===== src/rtl/key_debounce_pkg.sv =====
// -----------------------------------------------------------------------------
// key_debounce_pkg
// Shared types and helpers for the multi-channel key debouncer.
//   hold_state_e : per-channel hold FSM states (released / pressed / held).
//   cnt_w()      : width of a counter that must hold values 0 .. limit-1.
//   max_i()      : integer maximum, used to size the shared hold counter.
// -----------------------------------------------------------------------------
package key_debounce_pkg;

    typedef enum logic [1:0] {
        S_RELEASED = 2'd0,
        S_PRESSED  = 2'd1,
        S_HELD     = 2'd2
    } hold_state_e;

    // A counter that counts 0 .. limit-1 needs $clog2(limit) bits; never
    // return zero so a degenerate limit still yields a legal vector.
    function automatic int cnt_w(input int limit);
        return (limit > 2) ? $clog2(limit) : 1;
    endfunction

    function automatic int max_i(input int a, input int b);
        return (a > b) ? a : b;
    endfunction

endpackage


===== src/rtl/key_debounce_channel.sv =====
// -----------------------------------------------------------------------------
// key_debounce_channel
// One pushbutton channel: 2-flop synchroniser, debounce counter and a hold
// FSM producing press / release / long-press / auto-repeat strobes.
//
// Ports:
//   clk         in   system clock
//   rst_n       in   asynchronous active-low reset
//   key_in      in   raw asynchronous key input (polarity per ACTIVE_LOW)
//   key_level   out  debounced level, 1 = pressed
//   key_press   out  1-cycle strobe on accepted press
//   key_release out  1-cycle strobe on accepted release
//   key_long    out  1-cycle strobe after LONG_MAX cycles of continuous press
//   key_repeat  out  1-cycle strobe every REPEAT_MAX cycles after key_long
//
// All outputs are registered and change on the same edge as key_level.
// -----------------------------------------------------------------------------
module key_debounce_channel
    import key_debounce_pkg::*;
#(
    parameter int CNT_MAX    = 2_000_000,
    parameter int ACTIVE_LOW = 1,
    parameter int LONG_MAX   = 100_000_000,
    parameter int REPEAT_MAX = 20_000_000
) (
    input  logic clk,
    input  logic rst_n,
    input  logic key_in,
    output logic key_level,
    output logic key_press,
    output logic key_release,
    output logic key_long,
    output logic key_repeat
);

    localparam int CNT_W  = cnt_w(CNT_MAX);
    localparam int HOLD_W = cnt_w(max_i(LONG_MAX, REPEAT_MAX));

    // Raw level the key shows when it is not pressed.
    localparam logic REL_LVL = (ACTIVE_LOW != 0);

    localparam logic [CNT_W-1:0]  CNT_LAST  = CNT_W'(CNT_MAX - 1);
    localparam logic [HOLD_W-1:0] LONG_LAST = HOLD_W'(LONG_MAX - 1);
    localparam logic [HOLD_W-1:0] REP_LAST  = HOLD_W'(REPEAT_MAX - 1);

    logic              sync_p0;
    logic              sync_p1;
    logic              sample;
    logic              differ;
    logic              accept;
    logic              rise;
    logic              fall;
    logic [CNT_W-1:0]  cnt;

    hold_state_e       state;
    hold_state_e       state_next;
    logic [HOLD_W-1:0] hold_cnt;
    logic [HOLD_W-1:0] hold_next;
    logic              press_next;
    logic              release_next;
    logic              long_next;
    logic              repeat_next;

    // ---- stage p0/p1: synchroniser, reset to the released raw level ----
    always_ff @(posedge clk or negedge rst_n) begin
        if (!rst_n) begin
            sync_p0 <= REL_LVL;
            sync_p1 <= REL_LVL;
        end else begin
            sync_p0 <= key_in;
            sync_p1 <= sync_p0;
        end
    end

    // Normalised sample: 1 = pressed regardless of board polarity.
    assign sample = sync_p1 ^ REL_LVL;
    assign differ = (sample != key_level);

    // A change is accepted on the edge where the disagreement has been seen
    // for CNT_MAX consecutive samples.
    assign accept = differ && (cnt == CNT_LAST);
    assign rise   = accept && !key_level;
    assign fall   = accept &&  key_level;

    // ---- debounce stage: any agreeing sample restarts the count ----
    always_ff @(posedge clk or negedge rst_n) begin
        if (!rst_n) begin
            cnt       <= '0;
            key_level <= 1'b0;
        end else if (!differ) begin
            cnt       <= '0;
        end else if (accept) begin
            cnt       <= '0;
            key_level <= ~key_level;
        end else begin
            cnt       <= cnt + CNT_W'(1);
        end
    end

    // ---- hold FSM: state register and registered strobes ----
    always_ff @(posedge clk or negedge rst_n) begin
        if (!rst_n) begin
            state       <= S_RELEASED;
            hold_cnt    <= '0;
            key_press   <= 1'b0;
            key_release <= 1'b0;
            key_long    <= 1'b0;
            key_repeat  <= 1'b0;
        end else begin
            state       <= state_next;
            hold_cnt    <= hold_next;
            key_press   <= press_next;
            key_release <= release_next;
            key_long    <= long_next;
            key_repeat  <= repeat_next;
        end
    end

    // Release is checked ahead of the state decode so that a release
    // landing on the same edge as a long/repeat expiry suppresses it.
    always_comb begin
        state_next   = state;
        hold_next    = hold_cnt;
        press_next   = 1'b0;
        release_next = 1'b0;
        long_next    = 1'b0;
        repeat_next  = 1'b0;

        if (fall) begin
            state_next   = S_RELEASED;
            hold_next    = '0;
            release_next = 1'b1;
        end else begin
            case (state)
                S_RELEASED: begin
                    hold_next = '0;
                    if (rise) begin
                        state_next = S_PRESSED;
                        press_next = 1'b1;
                    end
                end
                S_PRESSED: begin
                    if (hold_cnt == LONG_LAST) begin
                        state_next = S_HELD;
                        hold_next  = '0;
                        long_next  = 1'b1;
                    end else begin
                        hold_next  = hold_cnt + HOLD_W'(1);
                    end
                end
                S_HELD: begin
                    if (hold_cnt == REP_LAST) begin
                        hold_next   = '0;
                        repeat_next = 1'b1;
                    end else begin
                        hold_next   = hold_cnt + HOLD_W'(1);
                    end
                end
                default: begin
                    state_next = S_RELEASED;
                    hold_next  = '0;
                end
            endcase
        end
    end

endmodule


===== src/rtl/key_debounce_multi.sv =====
// -----------------------------------------------------------------------------
// key_debounce_multi
// NUM_KEYS independent debounced pushbutton channels for the matrix
// calculator UI. Each bit of every vector belongs to one channel.
//
// Ports:
//   clk         in   system clock
//   rst_n       in   asynchronous active-low reset
//   key_in      in   [NUM_KEYS] raw key inputs (polarity per ACTIVE_LOW)
//   key_level   out  [NUM_KEYS] debounced level, 1 = pressed
//   key_press   out  [NUM_KEYS] 1-cycle accepted-press strobes
//   key_release out  [NUM_KEYS] 1-cycle accepted-release strobes
//   key_long    out  [NUM_KEYS] 1-cycle long-press strobes
//   key_repeat  out  [NUM_KEYS] 1-cycle auto-repeat strobes
// -----------------------------------------------------------------------------
module key_debounce_multi
    import key_debounce_pkg::*;
#(
    parameter int NUM_KEYS   = 4,
    parameter int CNT_MAX    = 2_000_000,
    parameter int ACTIVE_LOW = 1,
    parameter int LONG_MAX   = 100_000_000,
    parameter int REPEAT_MAX = 20_000_000
) (
    input  logic                clk,
    input  logic                rst_n,
    input  logic [NUM_KEYS-1:0] key_in,
    output logic [NUM_KEYS-1:0] key_level,
    output logic [NUM_KEYS-1:0] key_press,
    output logic [NUM_KEYS-1:0] key_release,
    output logic [NUM_KEYS-1:0] key_long,
    output logic [NUM_KEYS-1:0] key_repeat
);

    for (genvar i = 0; i < NUM_KEYS; i++) begin : g_ch
        key_debounce_channel #(
            .CNT_MAX    (CNT_MAX),
            .ACTIVE_LOW (ACTIVE_LOW),
            .LONG_MAX   (LONG_MAX),
            .REPEAT_MAX (REPEAT_MAX)
        ) u_ch (
            .clk         (clk),
            .rst_n       (rst_n),
            .key_in      (key_in[i]),
            .key_level   (key_level[i]),
            .key_press   (key_press[i]),
            .key_release (key_release[i]),
            .key_long    (key_long[i]),
            .key_repeat  (key_repeat[i])
        );
    end

endmodule


===== config.mk =====
export PLATFORM = asap7
export DESIGN_NAME = key_debounce_multi
export DESIGN_NICKNAME = d
export VERILOG_FILES = /design/src/rtl/key_debounce_pkg.sv /design/src/rtl/key_debounce_channel.sv /design/src/rtl/key_debounce_multi.sv
export SDC_FILE = /design/constraint.sdc
export NUM_CORES = 1
export LEC_CHECK = 0
export ABC_CLOCK_PERIOD_IN_PS = 232
export BUFFER_PORTS_ARGS = -buffer_cell BUFx4_ASAP7_75t_R
export CORE_MARGIN = 2
export CORE_UTILIZATION = 55
export CORNER = BC
export CTS_CLUSTER_SIZE = 14
export DETAILED_ROUTE_END_ITERATION = 10
export GPL_ROUTABILITY_DRIVEN = 0
export MAX_ROUTING_LAYER = M5
export PLACE_DENSITY = 0.75
export SYNTH_ARGS = -nofsm -noshare
export SYNTH_HDL_FRONTEND = slang
export SYNTH_SLANG_ARGS = --single-unit

===== constraint.sdc =====
# times in ps, capacitances in fF
create_clock -name clk -period 232 [get_ports clk]
set_input_delay 23.2 -clock clk [delete_from_list [all_inputs] [get_ports clk]]
set_output_delay 23.2 -clock clk [all_outputs]
set_load 2 [all_outputs]

# ---- Word-level counts from Yosys, hierarchy flattened
# Cells that the tools add are included.
# W data, S select, Z words.
dict set report word_totals {
  ff_bits 228
}
dict set report op_classes {
  addsub 8
  n_eq_ne 36
  muxes 80
  bitwise 8
  reduce_logical 28
}
# op n
set op_table {}
lappend op_table {{$mux W27} 12}
lappend op_table {{$pmux W27 S2} 4}
lappend op_table {{$mux W21} 8}
lappend op_table {{$add A27 B1 Y27 const B} 4}
lappend op_table {{$eq A27 B25 Y1 const B} 4}
lappend op_table {{$eq A27 B27 Y1 const B} 4}
lappend op_table {{$add A21 B1 Y21 const B} 4}
lappend op_table {{$eq A21 B21 Y1 const B} 4}
lappend op_table {{$mux W1} 40}
lappend op_table {{$mux W2} 12}
lappend op_table {{$ne A3 B1 Y1 const B} 8}
lappend op_table {{$pmux W2 S3} 4}
lappend op_table {{$logic_and A1 B1 Y1} 12}
lappend op_table {{$reduce_and A3 Y1} 4}
lappend op_table {{$eq A2 B1 Y1 const B} 4}
lappend op_table {{$eq A2 B2 Y1 const B} 4}
lappend op_table {{$logic_not A2 Y1} 4}
lappend op_table {{$ne A2 B1 Y1 const B} 4}
lappend op_table {{$not A1 Y1} 8}
lappend op_table {{$reduce_and A2 Y1} 4}
lappend op_table {{$logic_not A1 Y1} 4}
lappend op_table {{$ne A1 B1 Y1} 4}

# ---- Depth between registers and ports, before layout
# Gate-level depths: netlist (run 1).
dict set report depth {
  ltp_word 7
  depth_mapped 9
  mapped_depth_nobuf 7
}

# ---- Modules after synthesis
# From an unflattened synthesis (run 1), not the netlist that was laid out.
dict set report hier_totals {
  hier_cells 1068
  area_unflattened_um2 166.781
}
# mod n_inst cells_per_inst area_each_um2
set by_module_without_submodules {}
lappend by_module_without_submodules {{key_debounce_channel (g_ch[1].u_ch ...)} 2 257 40.605}
lappend by_module_without_submodules {{key_debounce_channel (g_ch[0].u_ch)} 1 279 43.011}
lappend by_module_without_submodules {{key_debounce_channel (g_ch[3].u_ch)} 1 275 42.559}

# ---- Worst setup path before layout (run 1)
# OpenSTA, ideal clock, no wires.
dict set report synth_timing {
  kind {reg-to-reg}
  startpoint {reg g_ch[0].u_ch.cnt[0]}
  endpoint {reg g_ch[0].u_ch.cnt[17]}
  setup_ps 14.7
  t_arrival_ps 242.5
  slack_ps -25.2
  path_stages_with_launch 9
  n_path_buf 3
  cell_sequence {DFFASRHQNx1 > OR5x1 > BUFx2 > OR4x1 > BUFx2 > OR4x1 > BUFx2 > XOR2x2 > AND2x2}
}
dict set report synth_between {
  elab_chain_cells 4
  word_cells_on_any_way 5
  cone_classes {add/sub: 1; eq/ne: 1; mux: 2; reduce/logical: 1}
}
# element line_no
set synth_lines {}
lappend synth_lines {{start: declaration} key_debounce_channel.sv:53} ;# logic [CNT_W-1:0] cnt;
lappend synth_lines {{start signal: assignment} key_debounce_channel.sv:96} ;# cnt <= cnt + CNT_W'(1);
lappend synth_lines {{parallel branches: the longest is 2 deep, another holds $add A21 B1 Y21} n/a}
lappend synth_lines {{$mux W21 *} key_debounce_channel.sv:92} ;# end else if (accept) begin
lappend synth_lines {{$mux W21 *} key_debounce_channel.sv:90} ;# end else if (!differ) begin
# Every way passes the cells marked *.
# A chain may end at the register's enable or synchronous reset.

# ---- Final worst setup path (run 1)
dict set report layout_timing {
  startpoint {reg g_ch[1].u_ch.hold_cnt[0]}
  endpoint {reg g_ch[1].u_ch.hold_cnt[3]}
}
dict set report layout_between {
  elab_chain_cells 4
  word_cells_on_any_way 7
  cone_classes {add/sub: 1; eq/ne: 2; mux: 4}
}
# element line_no
set layout_lines {}
lappend layout_lines {{start: declaration} key_debounce_channel.sv:57} ;# logic [HOLD_W-1:0] hold_cnt;
lappend layout_lines {{start signal: assignment} key_debounce_channel.sv:111} ;# hold_cnt <= hold_next;
lappend layout_lines {{$add A27 B1 Y27 (tied with other cells)} {key_debounce_channel.sv:148, key_debounce_channel.sv:156}}
lappend layout_lines {{$mux W27, on equally long branches} {key_debounce_channel.sv:152, key_debounce_channel.sv:143}}
lappend layout_lines {{$pmux W27 S2 *} key_debounce_channel.sv:134} ;# case (state)
lappend layout_lines {{$mux W27 *} key_debounce_channel.sv:129} ;# if (fall) begin
lappend layout_lines {{via g_ch[1].u_ch.hold_next[3]} key_debounce_channel.sv:58} ;# logic [HOLD_W-1:0] hold_next;
# Mark *: on every way through the listed nets, which the timed path passes. The rest lies on a longest branch.

==> results of run 1 <==
==> per-layer routing <==
layer,vias to the layer above,track usage,wire length (um)
M1,4416,-,-
M6,0,-,0
M2,6621,0.180,1100
M3,575,0.160,1520
M5,0,0.0126,65
M4,63,0.0155,253
M7,-,-,0
==> per-stage QoR <==
| stage | total power [mW] | cells | util | setup WS [ps] |
|---|---|---|---|---|
| 3_3_place_gp | 0.974 | 1553 | 0.645 | 0.300 |
| 2_1_floorplan | 0.923 | 1319 | - | -16.5 |
| 5_1_grt | 2.38 | 1635 | 0.679 | -0.782 |
| 3_5_place_dp | 0.975 | 1553 | 0.645 | -1.56 |
| 6_report | 2.32 | 1635 | 0.679 | 2.90 |
| 4_1_cts | 2.33 | 1626 | 0.677 | -3.01 |
==> flip-flops by register name, summed over array words and instances (netlist names) <==
register / flops
g_ch.u_ch.key_level: 4
g_ch.u_ch.key_repeat: 4
g_ch.u_ch.sync_p0: 4
g_ch.u_ch.hold_cnt: 108
g_ch.u_ch.sync_p1: 4
g_ch.u_ch.key_long: 4
g_ch.u_ch.key_press: 4
g_ch.u_ch.state: 8
g_ch.u_ch.key_release: 4
g_ch.u_ch.cnt: 84
==> logic make-up (layout without fill, tap and decap cells) <==
group,Yosys count,after routing,share of synthesized area
DFF,228,228,0.507
other,1,228,0.000256
and+or+nand+nor,510,510,0.284
AOI/OAI and AO/OA,133,134,0.0906
buffers and inverters,150,337,0.0524
xor gates and xnor gates,70,70,0.0658
==> worst min-delay path by stage <==
stage / cells after the start / from / slack, ps / endpoint
floorplan: 0 / rst_n / -3 / g_ch[0].u_ch.sync_p0
detailed placement: 1 / key_in[0] / 30 / g_ch[0].u_ch.sync_p0
global placement: 1 / key_in[0] / 30 / g_ch[0].u_ch.sync_p0
global route: 5 / rst_n / 2 / g_ch[0].u_ch.cnt[17]
CTS: 5 / rst_n / 2 / g_ch[0].u_ch.cnt[17]
finish: 5 / rst_n / 2 / g_ch[0].u_ch.cnt[17]
==> layout make-up <==
class / instances / area share
tie: 228 / 0.0484
inverter: 86 / 0.0183
sequential: 228 / 0.419
multi-input combinational: 714 / 0.369
clock inverter: 1 / 0.000354
clock buffer: 45 / 0.0363
tap: 128 / 0.0181
timing repair buffer: 205 / 0.0903
==> power breakdown <==
| part | switching (mW) | total [mW] | internal (mW) | leakage [nW] |
|---|---|---|---|---|
| Sequential | 0.00516 | 0.837 | 0.831 | 22.9 |
| Clock | 0.519 | 1.35 | 0.830 | 6.54 |
| Combinational | 0.0901 | 0.130 | 0.0398 | 79.8 |
| Total | 0.614 | 2.32 | 1.70 | 109 |
==> synth_stat cells, types with 3 or more instances <==
cell type and instances:
XOR2x2 50, DFFASRHQNx1 228, NOR3x1 11, OAI21x1 59, AND3x1 89, AND2x2 41
OA21x2 22, BUFx2 50, AND5x1 5, OR4x1 57, AO21x1 8, XNOR2x2 20
AND4x1 34, BUFx3 11, OR2x2 33, OR5x1 40, INVx1 85, AND4x2 10
NAND2x1 78, AOI21x1 3, OA211x2 34, OR3x1 88, NOR2x1 19
==> cell usage in the layout (no fill, tap or decap), types with 2 or more instances in the layout <==
cell	n
DFFASRHQNx1	228
TIEHIx1	228
BUFx3	145
AND3x1	89
OR3x1	88
INVx1	85
NAND2x1	78
OAI21x1	59
OR4x1	56
XOR2x2	50
OR5x1	39
AND2x2	34
OA211x2	34
AND4x1	34
BUFx8	34
OR2x2	32
BUFx2	28
BUFx4	27
OA21x2	22
XNOR2x2	20
NOR2x1	19
NOR3x1	11
BUFx6f	11
AND4x2	10
AO21x1	8
AND2x4	7
AND5x1	5
BUFx12	4
AOI21x1	3
AND3x2	2
NAND3x1	2
OA221x2	2
AO31x2	2
==> worst min-delay path, stage by stage <==
cell,delay [ps]
BUFx2,10
BUFx2,11
BUFx2,12
BUFx4f,19
BUFx3,25
==> timing repair <==
item | in CTS | in global routing
cloned | 1 | 0
setup endpoints to repair | 28 | 53
gates resized for setup | 1 | 0
setup buffers | 2 | 9
pin swaps | 2 | 9
hold endpoints to repair | 59 | 0
hold buffers | 24 | 0
==> results.md, run 1 <==
* Dpl hpwl at approximately 2100 um
* CTS root buffer: BUFx4
* TritonRoute pass-1 iters at 4
* Mean area per synthesized cell at roughly 0.16 um^2
* RR Endpoint: g_ch[1].u_ch.hold_cnt[3]
* Multi-input logic area at 76.0 um^2
* Crit path buffers/inverters at 1
* Syn Inst Count at approximately 1100
* DRC violations left at 0
* Total grt overflow at 0
* Drt wl/cell at 1.79 um
* Startpoint class of the critical path: flop
* Initial DRC count at roughly 270
* Bufs on Longest Clock Path at 3
* Sequential Area at approximately 86 um^2
* R2R Setup Slk at 3 ps
* IO Port Bufs at 25
* CTS H-tree lvls at 1
* Sequential share of the synthesized area at 0.507
* Critical Path Sink Type: flop
* Max IR drop VDD at between 4 and 5 mV
* Dominant synthesized flop cell: DFFASRHQNx1
* Syn. warnings at 1
* RSZ-0062 raised after global routing: true
* Final clock skew at 6.91 ps
* Slowest-stage cell, CP: OR5x2
* Register bit count reported by yosys at roughly 230
* Antenna viol nets, final at 0
* Fillers at between 1500 and 2000
* Final Max Tran Viols at 0
* Largest net degree at the start of global routing at 43
* Gr usage total at 0.0989
* Share of layout cells above drive strength 1 at 0.315
* Synthesis-to-layout area growth at 20.8%
* Placed cell areas at 195 um^2
* Yosys cell types at 36
* Critical Path Source: g_ch[1].u_ch.hold_cnt[0]
* Critical path's largest stage delay at ~52 ps
* Crit path to: g_ch[1].u_ch.hold_cnt[3]
* Vias in the first global route at 10700
* Total CTS buffers at 27
* Diodes inserted at 0
* First-pass GRT wire length at 4910 um
* Leak pwr at about 110 nW
* Post-route clock period utilization at 0.988
* Most frequent CP cell: OA211x2
* Via count at 11700
* Crit. path cell count at 6
* Layout net count at ~1500
* Initial Utilization at 0.563
* Minimum clock period at between 200 and 250 ps
* CP delay by family, top: simple AND/OR/NAND/NOR gates
* Rel. slew slack at 0.485
* Post-synthesis cell area at 171 um^2
* Core Rows at between 60 and 70
* Max-Cap Viols at 0
* Worst skew pair latency at 76 ps
* Worst-path cell chain: OR5x2 > OR2x6 > OR4x1 > OA211x2 > BUFx6f > OA211x2
* Synth area leaders: DFFASRHQNx1 (51%), XOR2x2 (4.7%), AND3x1 (4.6%)
* Largest area contributor in the netlist: DFFASRHQNx1
* Post-synthesis async set-or-reset flop share at 1.00
* Worst Tran Pin Value at about 160 ps
* TritonCTS clock tree: done
* Critical Path Fanout Max at 14
* Hold slack at approximately 2.1 ps
* DIE WIDTH at between 20 and 25 um
* Die area at between 400 and 500 um^2
* Core ar. at 303 um^2
* CP required at about 300 ps
* Final hold violation count at 0
* Setup violations, final at 0
* Post-Route Setup TNS at 0 ps
* Status: completed
* Clock sinks at between 200 and 250
* Pwr/cell area at roughly 11000 mW/mm^2
* Avg Vias per Cell at a little over 7
* WL final at between 2000 and 3000 um
* Critical path arrival at 295 ps
* Final instance area at just over 200 um^2
* Share of Yosys cell area claimed by the top area cell type at 0.507
* Crit Path Class: reg2reg
* RR Startpoint: g_ch[1].u_ch.hold_cnt[0]
* Cells on worst reg2reg path at 6
* I/O pin cnt at 26
* Min-delay worst type: in2async
* Highest clock rate at between 4000 and 5000 MHz
* Reg clk slew, reported paths at between 10 and 15 ps
* Vert. Die Dim at between 20 and 25 um
Note: power is estimated with default switching activity, not from simulation.
==> run 2, diff against run 1 <==
--- a/config.mk
+++ b/config.mk
@@ -5,6 +5,7 @@
 export SDC_FILE = /design/constraint.sdc
 export NUM_CORES = 1
 export LEC_CHECK = 0
+export ABC_AREA = 1
 export ABC_CLOCK_PERIOD_IN_PS = 232
 export BUFFER_PORTS_ARGS = -buffer_cell BUFx4_ASAP7_75t_R
 export CORE_MARGIN = 2
==> run 2 against run 1 <==
Synthesized cell count rose by 33%. Final area rose by 14%. Die area rose by 17%. Sequential share of layout area fell by 5.3 points. Worst hold slack improved by 7.5 ps. Global-route usage fell by 0.60 points. Sequential power barely moved. Critical endpoint is now g_ch[1].u_ch.hold_cnt[4]. Largest cell class is now multi-input gates.
==> results.md, run 2 <==
* DRC violations left at 0
* Most frequent cells in the layout: NOR2x1 (235), DFFASRHQNx1 (228), TIEHIx1 (228), INVx1 (189), NAND2x1 (175)
* Post-route clock period utilization at 0.962
* Initial DRC count at 261
* Status: completed
* Top reg by flops: g_ch.u_ch.hold_cnt
* Dominant synthesized flop cell: DFFASRHQNx1
* Switching power at 651 uW
* Max-Cap Viols at 0
* Syn. warnings at 1
* Net Sw Frac at 0.268
* RR Startpoint: g_ch[1].u_ch.cnt[0]
* CP required at ~290 ps
* Biggest regs: g_ch.u_ch.hold_cnt: 108 flops, g_ch.u_ch.cnt: 84 flops, g_ch.u_ch.state: 8 flops
* Drt wl/cell at 1.65 um
* Rel. slew slack at 0.297
* Die area at 546 um^2
* Dpl hpwl at 2410 um
* Largest net degree at the start of global routing at 55
* Clk pwr share at 0.603
* Post-synthesis async set-or-reset flop share at 1.00
* I/O pin cnt at 26
* Post-synthesis cell area at between 200 and 250 um^2
* Vert. Die Dim at roughly 23 um
* Internal at 1.78 mW
* Worst Tran Pin Value at approximately 220 ps
* Vias in the first global route at 12000
* Yosys cell types at 30
* Logic pwr share at 0.051
* Finished Layout Cells at approximately 2000
* First-pass GRT wire length at 5490 um
* Startpoint class of the critical path: flop
* Min-delay worst type: in2async
* Max FFs per register at about 110
* Leak pwr at approximately 110 nW
* Critical Path Sink Type: flop
* Critical Path Fanout Max at 13
* Diodes inserted at 0
* Sequential Power Share at 0.345
* Initial Utilization at 0.559
* Crit Path Class: reg2reg
* Commonest non-fill, non-tap cell in the layout: NOR2x1
* Final Max Tran Viols at 0
* Minimum clock period at 223 ps
* Highest clock rate at between 4000 and 5000 MHz
* Most frequent cell after synthesis: NOR2x1
* IO Port Bufs at 25
* Antenna viol nets, final at 0
* Core ar. at 370 um^2
* Multi-input logic area at about 110 um^2
* Commonest cells in the netlist: NOR2x1 (235), DFFASRHQNx1 (228), INVx1 (189), NAND2x1 (175), AND3x1 (106)
* Syn Inst Count at 1450
* Final clock skew at between 5 and 6 ps
* Largest area contributor in the netlist: DFFASRHQNx1
* Max IR drop VDD at about 4.4 mV
* Critical path arrival at approximately 280 ps
* Final WS setup at roughly 8.8 ps
* Via count at ~13000
* Share of layout cells above drive strength 1 at 0.243
* Setup violations, final at 0
* Fillers at around 2000
* Total grt overflow at 0
* CTS H-tree lvls at 1
* Mean area per synthesized cell at 0.142 um^2
* Clock sinks at roughly 230
* WL final at 3210 um
* Pwr/cell area at slightly above 10000 mW/mm^2
* R2R Setup Slk at roughly 9 ps
* Worst skew pair latency at between 70 and 80 ps
* RR Endpoint: g_ch[1].u_ch.hold_cnt[4]
* Pre-CTS WS at roughly 9 ps
* Bufs on Longest Clock Path at 3
* Post-Route Setup TNS at 0 ps
* Synthesis-to-layout area growth at 14.1%
* Reg clk slew, reported paths at ~12 ps
* TritonRoute pass-1 iters at 4
* Register bit count reported by yosys at 228
* CTS root buffer: BUFx4
* DIE WIDTH at approximately 23 um
* Cells on worst reg2reg path at 9
* Inst Count DP at 1870
* Share of Yosys cell area claimed by the top area cell type at 0.419
* Gr usage total at 0.0929
* Final hold violation count at 0
* TritonCTS clock tree: done
* Core Rows at just over 70
* Layout net count at 1792
* Synth area leaders: DFFASRHQNx1 (42%), NOR2x1 (10%), NAND2x1 (7.4%)
* Sequential Area at approximately 86 um^2
* Avg Vias per Cell at 6.44
* Sequential share of the synthesized area at 0.419
* Total CTS buffers at 28
==> run 2: worst max-delay path, cell delays in order, from the launching register on <==
cell and delay, ps:
DFFASRHQNx1 48, NOR2x1 17, NAND2x2 19, NOR2x2 18, NAND3x1 19, NOR2x1 10
AOI21x1 15, NAND2x2 17, BUFx6f 21, NOR2x1 10
==> run 2: worst max path at each step <==
stage                                   startpoint                   endpoint  slack (ps)
final                          g_ch[1].u_ch.cnt[0]   g_ch[1].u_ch.hold_cnt[4]           9
after global routing           g_ch[1].u_ch.cnt[0]   g_ch[1].u_ch.hold_cnt[9]        -0.3
after CTS                 g_ch[2].u_ch.hold_cnt[4]  g_ch[2].u_ch.hold_cnt[21]           6
after detailed placement  g_ch[2].u_ch.hold_cnt[0]  g_ch[2].u_ch.hold_cnt[21]           9
after global placement    g_ch[2].u_ch.hold_cnt[0]  g_ch[2].u_ch.hold_cnt[21]          10
after floorplan                g_ch[2].u_ch.cnt[0]  g_ch[2].u_ch.hold_cnt[10]          17
==> run 2: what timing repair did <==
action / CTS / global route
setup buffers: 0 / 4
endpoints found under the setup margin: 0 / 15
endpoints found under the hold margin: 58 / 0
resized for setup: 0 / 1
hold buffers: 24 / 0
==> run 2: cell families after synthesis <==
logic type,after synthesis,synth area share
buffers and inverters,231,0.0613
and+or+nand+nor,778,0.383
other,1,0.000212
xor gates and xnor gates,98,0.0761
DFF,228,0.419
AOI/OAI and AO/OA,114,0.0605
==> run 2: metrics by stage <==
stage / hold WS, ps / total power, mW / util / area, um^2
after floorplan: -2.59 / 0.925 / - / 216
after global placement: 29.5 / 0.971 / 0.609 / 225
after detailed placement: 29.5 / 0.971 / 0.609 / 225
after CTS: 4.41 / 2.44 / 0.637 / 235
after global routing: 5.63 / 2.50 / 0.638 / 236
final: 9.68 / 2.43 / 0.638 / 236
==> run 2: power by group through the flow <==
stage / Clock (mW) / Combinational, mW / Sequential (mW)
after floorplan: 0 / 0.0687 / 0.857
after global placement: 0 / 0.113 / 0.858
after detailed placement: 0 / 0.114 / 0.858
after CTS: 1.48 / 0.123 / 0.838
after global routing: 1.53 / 0.134 / 0.838
final: 1.46 / 0.125 / 0.838
==> run 2: layout make-up <==
| cell class | instances | area share |
|---|---|---|
| repair buffers | 120 | 0.0465 |
| flip-flops and latches | 228 | 0.367 |
| well taps | 142 | 0.0176 |
| multi-input cells | 990 | 0.456 |
| clock buffers | 47 | 0.0342 |
| inverters | 190 | 0.0354 |
| tie cells | 228 | 0.0423 |
| clock inverters | 5 | 0.00155 |
==> run 2: routing by layer <==
metal  global-route usage  routed length [um]  vias up
M4                 0.0109                 189       67
M2                  0.168                1270     7095
M6                      -                   0        0
M3                  0.155                1690      431
M5                 0.0119                  56        0
M7                      -                   0        -
M1                      -                   -     4957
==> run 3, diff against run 2 <==
--- a/config.mk
+++ b/config.mk
@@ -8,6 +8,7 @@
 export ABC_AREA = 1
 export ABC_CLOCK_PERIOD_IN_PS = 232
 export BUFFER_PORTS_ARGS = -buffer_cell BUFx4_ASAP7_75t_R
+export CORE_ASPECT_RATIO = 1.4
 export CORE_MARGIN = 2
 export CORE_UTILIZATION = 55
 export CORNER = BC
==> run 3 against run 2 <==
Flip-flop and latch count unchanged. Highest routed layer unchanged. Worst hold slack worse by 7.4 ps. Global-route usage up 0.15 points. Final area down 0.95%. Maximum frequency up 0.74%. Worst setup slack better by 1.6 ps. Core utilization down 0.66 points. Via count down 2.6%. First-iteration DRC count down 3.1%. Non-clock buffer count down 19.
==> results.md, run 3 (synthesis results as in run 2) <==
* Status: completed
* Drt wl/cell at between 1.5 and 2 um
* Minimum clock period at between 200 and 250 ps
* Core ar. at 370 um^2
* Top reg by flops: g_ch.u_ch.hold_cnt
* Sequential Area at ~86 um^2
* Commonest non-fill, non-tap cell in the layout: NOR2x1
* CTS root buffer: BUFx8
* Final hold violation count at 0
* DIE WIDTH at ~20 um
* Pwr/cell area at a little under 10000 mW/mm^2
* Highest clock rate at roughly 4500 MHz
* Max FFs per register at about 110
* Critical Path Fanout Max at 13
* Core Rows at 84
* Dpl hpwl at ~2400 um
* Final instance area at roughly 230 um^2
* Crit. path cell count at 9
* I/O pin cnt at 26
* CP required at about 280 ps
* Worst Tran Pin Value at 90.4 ps
* DRC violations left at 0
* Layout net count at between 1500 and 2000
* M2 WL at approximately 1200 um
* Total grt overflow at 0
* Initial DRC count at around 250
* Vias in the first global route at between 10000 and 15000
* Share of layout cells above drive strength 1 at 0.222
* Biggest regs: g_ch.u_ch.hold_cnt: 108 flops, g_ch.u_ch.cnt: 84 flops, g_ch.u_ch.state: 8 flops
* RR Endpoint: g_ch[2].u_ch.hold_cnt[25]
* Avg Vias per Cell at roughly 6.3
* Fillers at between 1500 and 2000
* Critical path's largest stage delay at between 50 and 60 ps
* Critical Path Sink Type: flop
* Vert. Die Dim at between 20 and 30 um
* Leak pwr at 113 nW
* Total CTS buffers at 20
* Multi-input logic area at 107 um^2
* Finished Layout Cells at 1927
* Crit path buffers/inverters at 1
* Gr usage total at 0.0944
* Initial Utilization at 0.558
* Final core occ at 0.631
* Most frequent cells in the layout: NOR2x1 (234), DFFASRHQNx1 (228), TIEHIx1 (228), INVx1 (189), NAND2x1 (175)
* Worst skew pair latency at between 60 and 70 ps
* Synthesis-to-layout area growth at 13.0%
* Routed M4 length at 162 um
* Max IR drop VDD at 10.9 mV
* M3 Wirelength at between 1500 and 2000 um
* Diodes inserted at 0
* RSZ-0062 raised after global routing: false
* Startpoint class of the critical path: flop
* Final clock skew at between 5 and 6 ps
* CP delay by family, top: simple AND/OR/NAND/NOR gates
* Final WS setup at roughly 10 ps
* Final Max Tran Viols at 0
* Cells on worst reg2reg path at 9
* Crit Path Class: reg2reg
* Pre-CTS WS at roughly 10 ps
* Hold slack at ~2.3 ps
* Worst-path cell chain: NOR2x2 > NAND2x2 > NOR2x2 > NAND2x1 > OAI21x1 > NAND2x1 > NAND2x2 > BUFx6f > NOR2x1
* First-pass GRT wire length at around 5500 um
* Largest net degree at the start of global routing at 45
* Antenna viol nets, final at 0
* Inst Count DP at about 1900
* CTS H-tree lvls at 1
* Max-Cap Viols at 0
* Post-Route Setup TNS at 0 ps
* Slowest-stage cell, CP: DFFASRHQNx1
* IO Port Bufs at 25
* Placed cell areas at between 200 and 250 um^2
* Bufs on Longest Clock Path at 3
* Clock sinks at roughly 230
* Reg clk slew, reported paths at between 10 and 15 ps
* Rel. slew slack at 0.717
* TritonRoute pass-1 iters at 3
* RR Startpoint: g_ch[2].u_ch.hold_cnt[0]
* Via count at approximately 12000
* TritonCTS clock tree: done
* Critical path arrival at 272 ps
* WL final at around 3200 um
* Setup violations, final at 0
* Design Power at 2.28 mW
* Post-route clock period utilization at 0.955
* Min-delay worst type: in2async
* Die area at roughly 550 um^2
* R2R Setup Slk at approximately 10 ps
==> run 3: cell count changes in the layout (fill, tap and decap cells not counted) <==
cell / previous run / this run
BUFx12: 8 / 0
NOR2x1: 235 / 234
BUFx4: 27 / 24
NOR2x2: 71 / 72
BUFx6f: 7 / 13
BUFx8: 32 / 3
BUFx4f: 1 / 0
BUFx16f: 0 / 18
BUFx3: 63 / 44
INVx3: 6 / 1
BUFx2: 28 / 19
CKINVDCx6p67: 0 / 1
==> run 3: what timing repair did <==
item	in CTS	in global routing
hold endpoints to repair	85	0
setup endpoints to repair	0	1
resized for setup	0	1
setup buffers	0	0
hold buffers	19	0
==> run 3: how the worst max path moves through the flow <==
stage                                   from                   endpoint  slack [ps]
finish              g_ch[2].u_ch.hold_cnt[0]  g_ch[2].u_ch.hold_cnt[25]          10
global route             g_ch[0].u_ch.cnt[0]  g_ch[0].u_ch.hold_cnt[13]           2
CTS                 g_ch[3].u_ch.hold_cnt[0]  g_ch[3].u_ch.hold_cnt[22]          10
detailed placement  g_ch[3].u_ch.hold_cnt[0]  g_ch[3].u_ch.hold_cnt[22]          10
global placement    g_ch[3].u_ch.hold_cnt[0]  g_ch[3].u_ch.hold_cnt[22]          14
floorplan                g_ch[2].u_ch.cnt[0]  g_ch[2].u_ch.hold_cnt[10]          17
==> run 3: area by class of cell <==
class / count / share of cell area
Multi-Input combinational cell: 990 / 0.460
Sequential cell: 228 / 0.370
Tie cell: 228 / 0.0427
Timing Repair Buffer: 101 / 0.0415
Inverter: 190 / 0.0357
Clock buffer: 21 / 0.0270
Tap cell: 168 / 0.0210
Clock inverter: 1 / 0.00150
==> run 3: layer usage <==
layer,vias to the layer above,part of all wire,GRT usage
M1,4881,-,-
M2,6931,0.36,0.157
M3,359,0.57,0.168
M4,48,0.051,0.0101
M5,0,0.019,0.0123
M6,0,0,-
M7,-,0,-
==> run 3: worst reg2reg max path, stage by stage, from the launching register on <==
cell and delay, ps:
DFFASRHQNx1 52, NOR2x2 17, NAND2x2 18, NOR2x2 18
NAND2x1 15, OAI21x1 11, NAND2x1 19, NAND2x2 12
BUFx6f 22, NOR2x1 23
==> run 3: power by group <==
group / internal (mW) / switching, mW
logic: 0.0290 / 0.0922
clock network: 0.769 / 0.549
registers: 0.832 / 0.00790
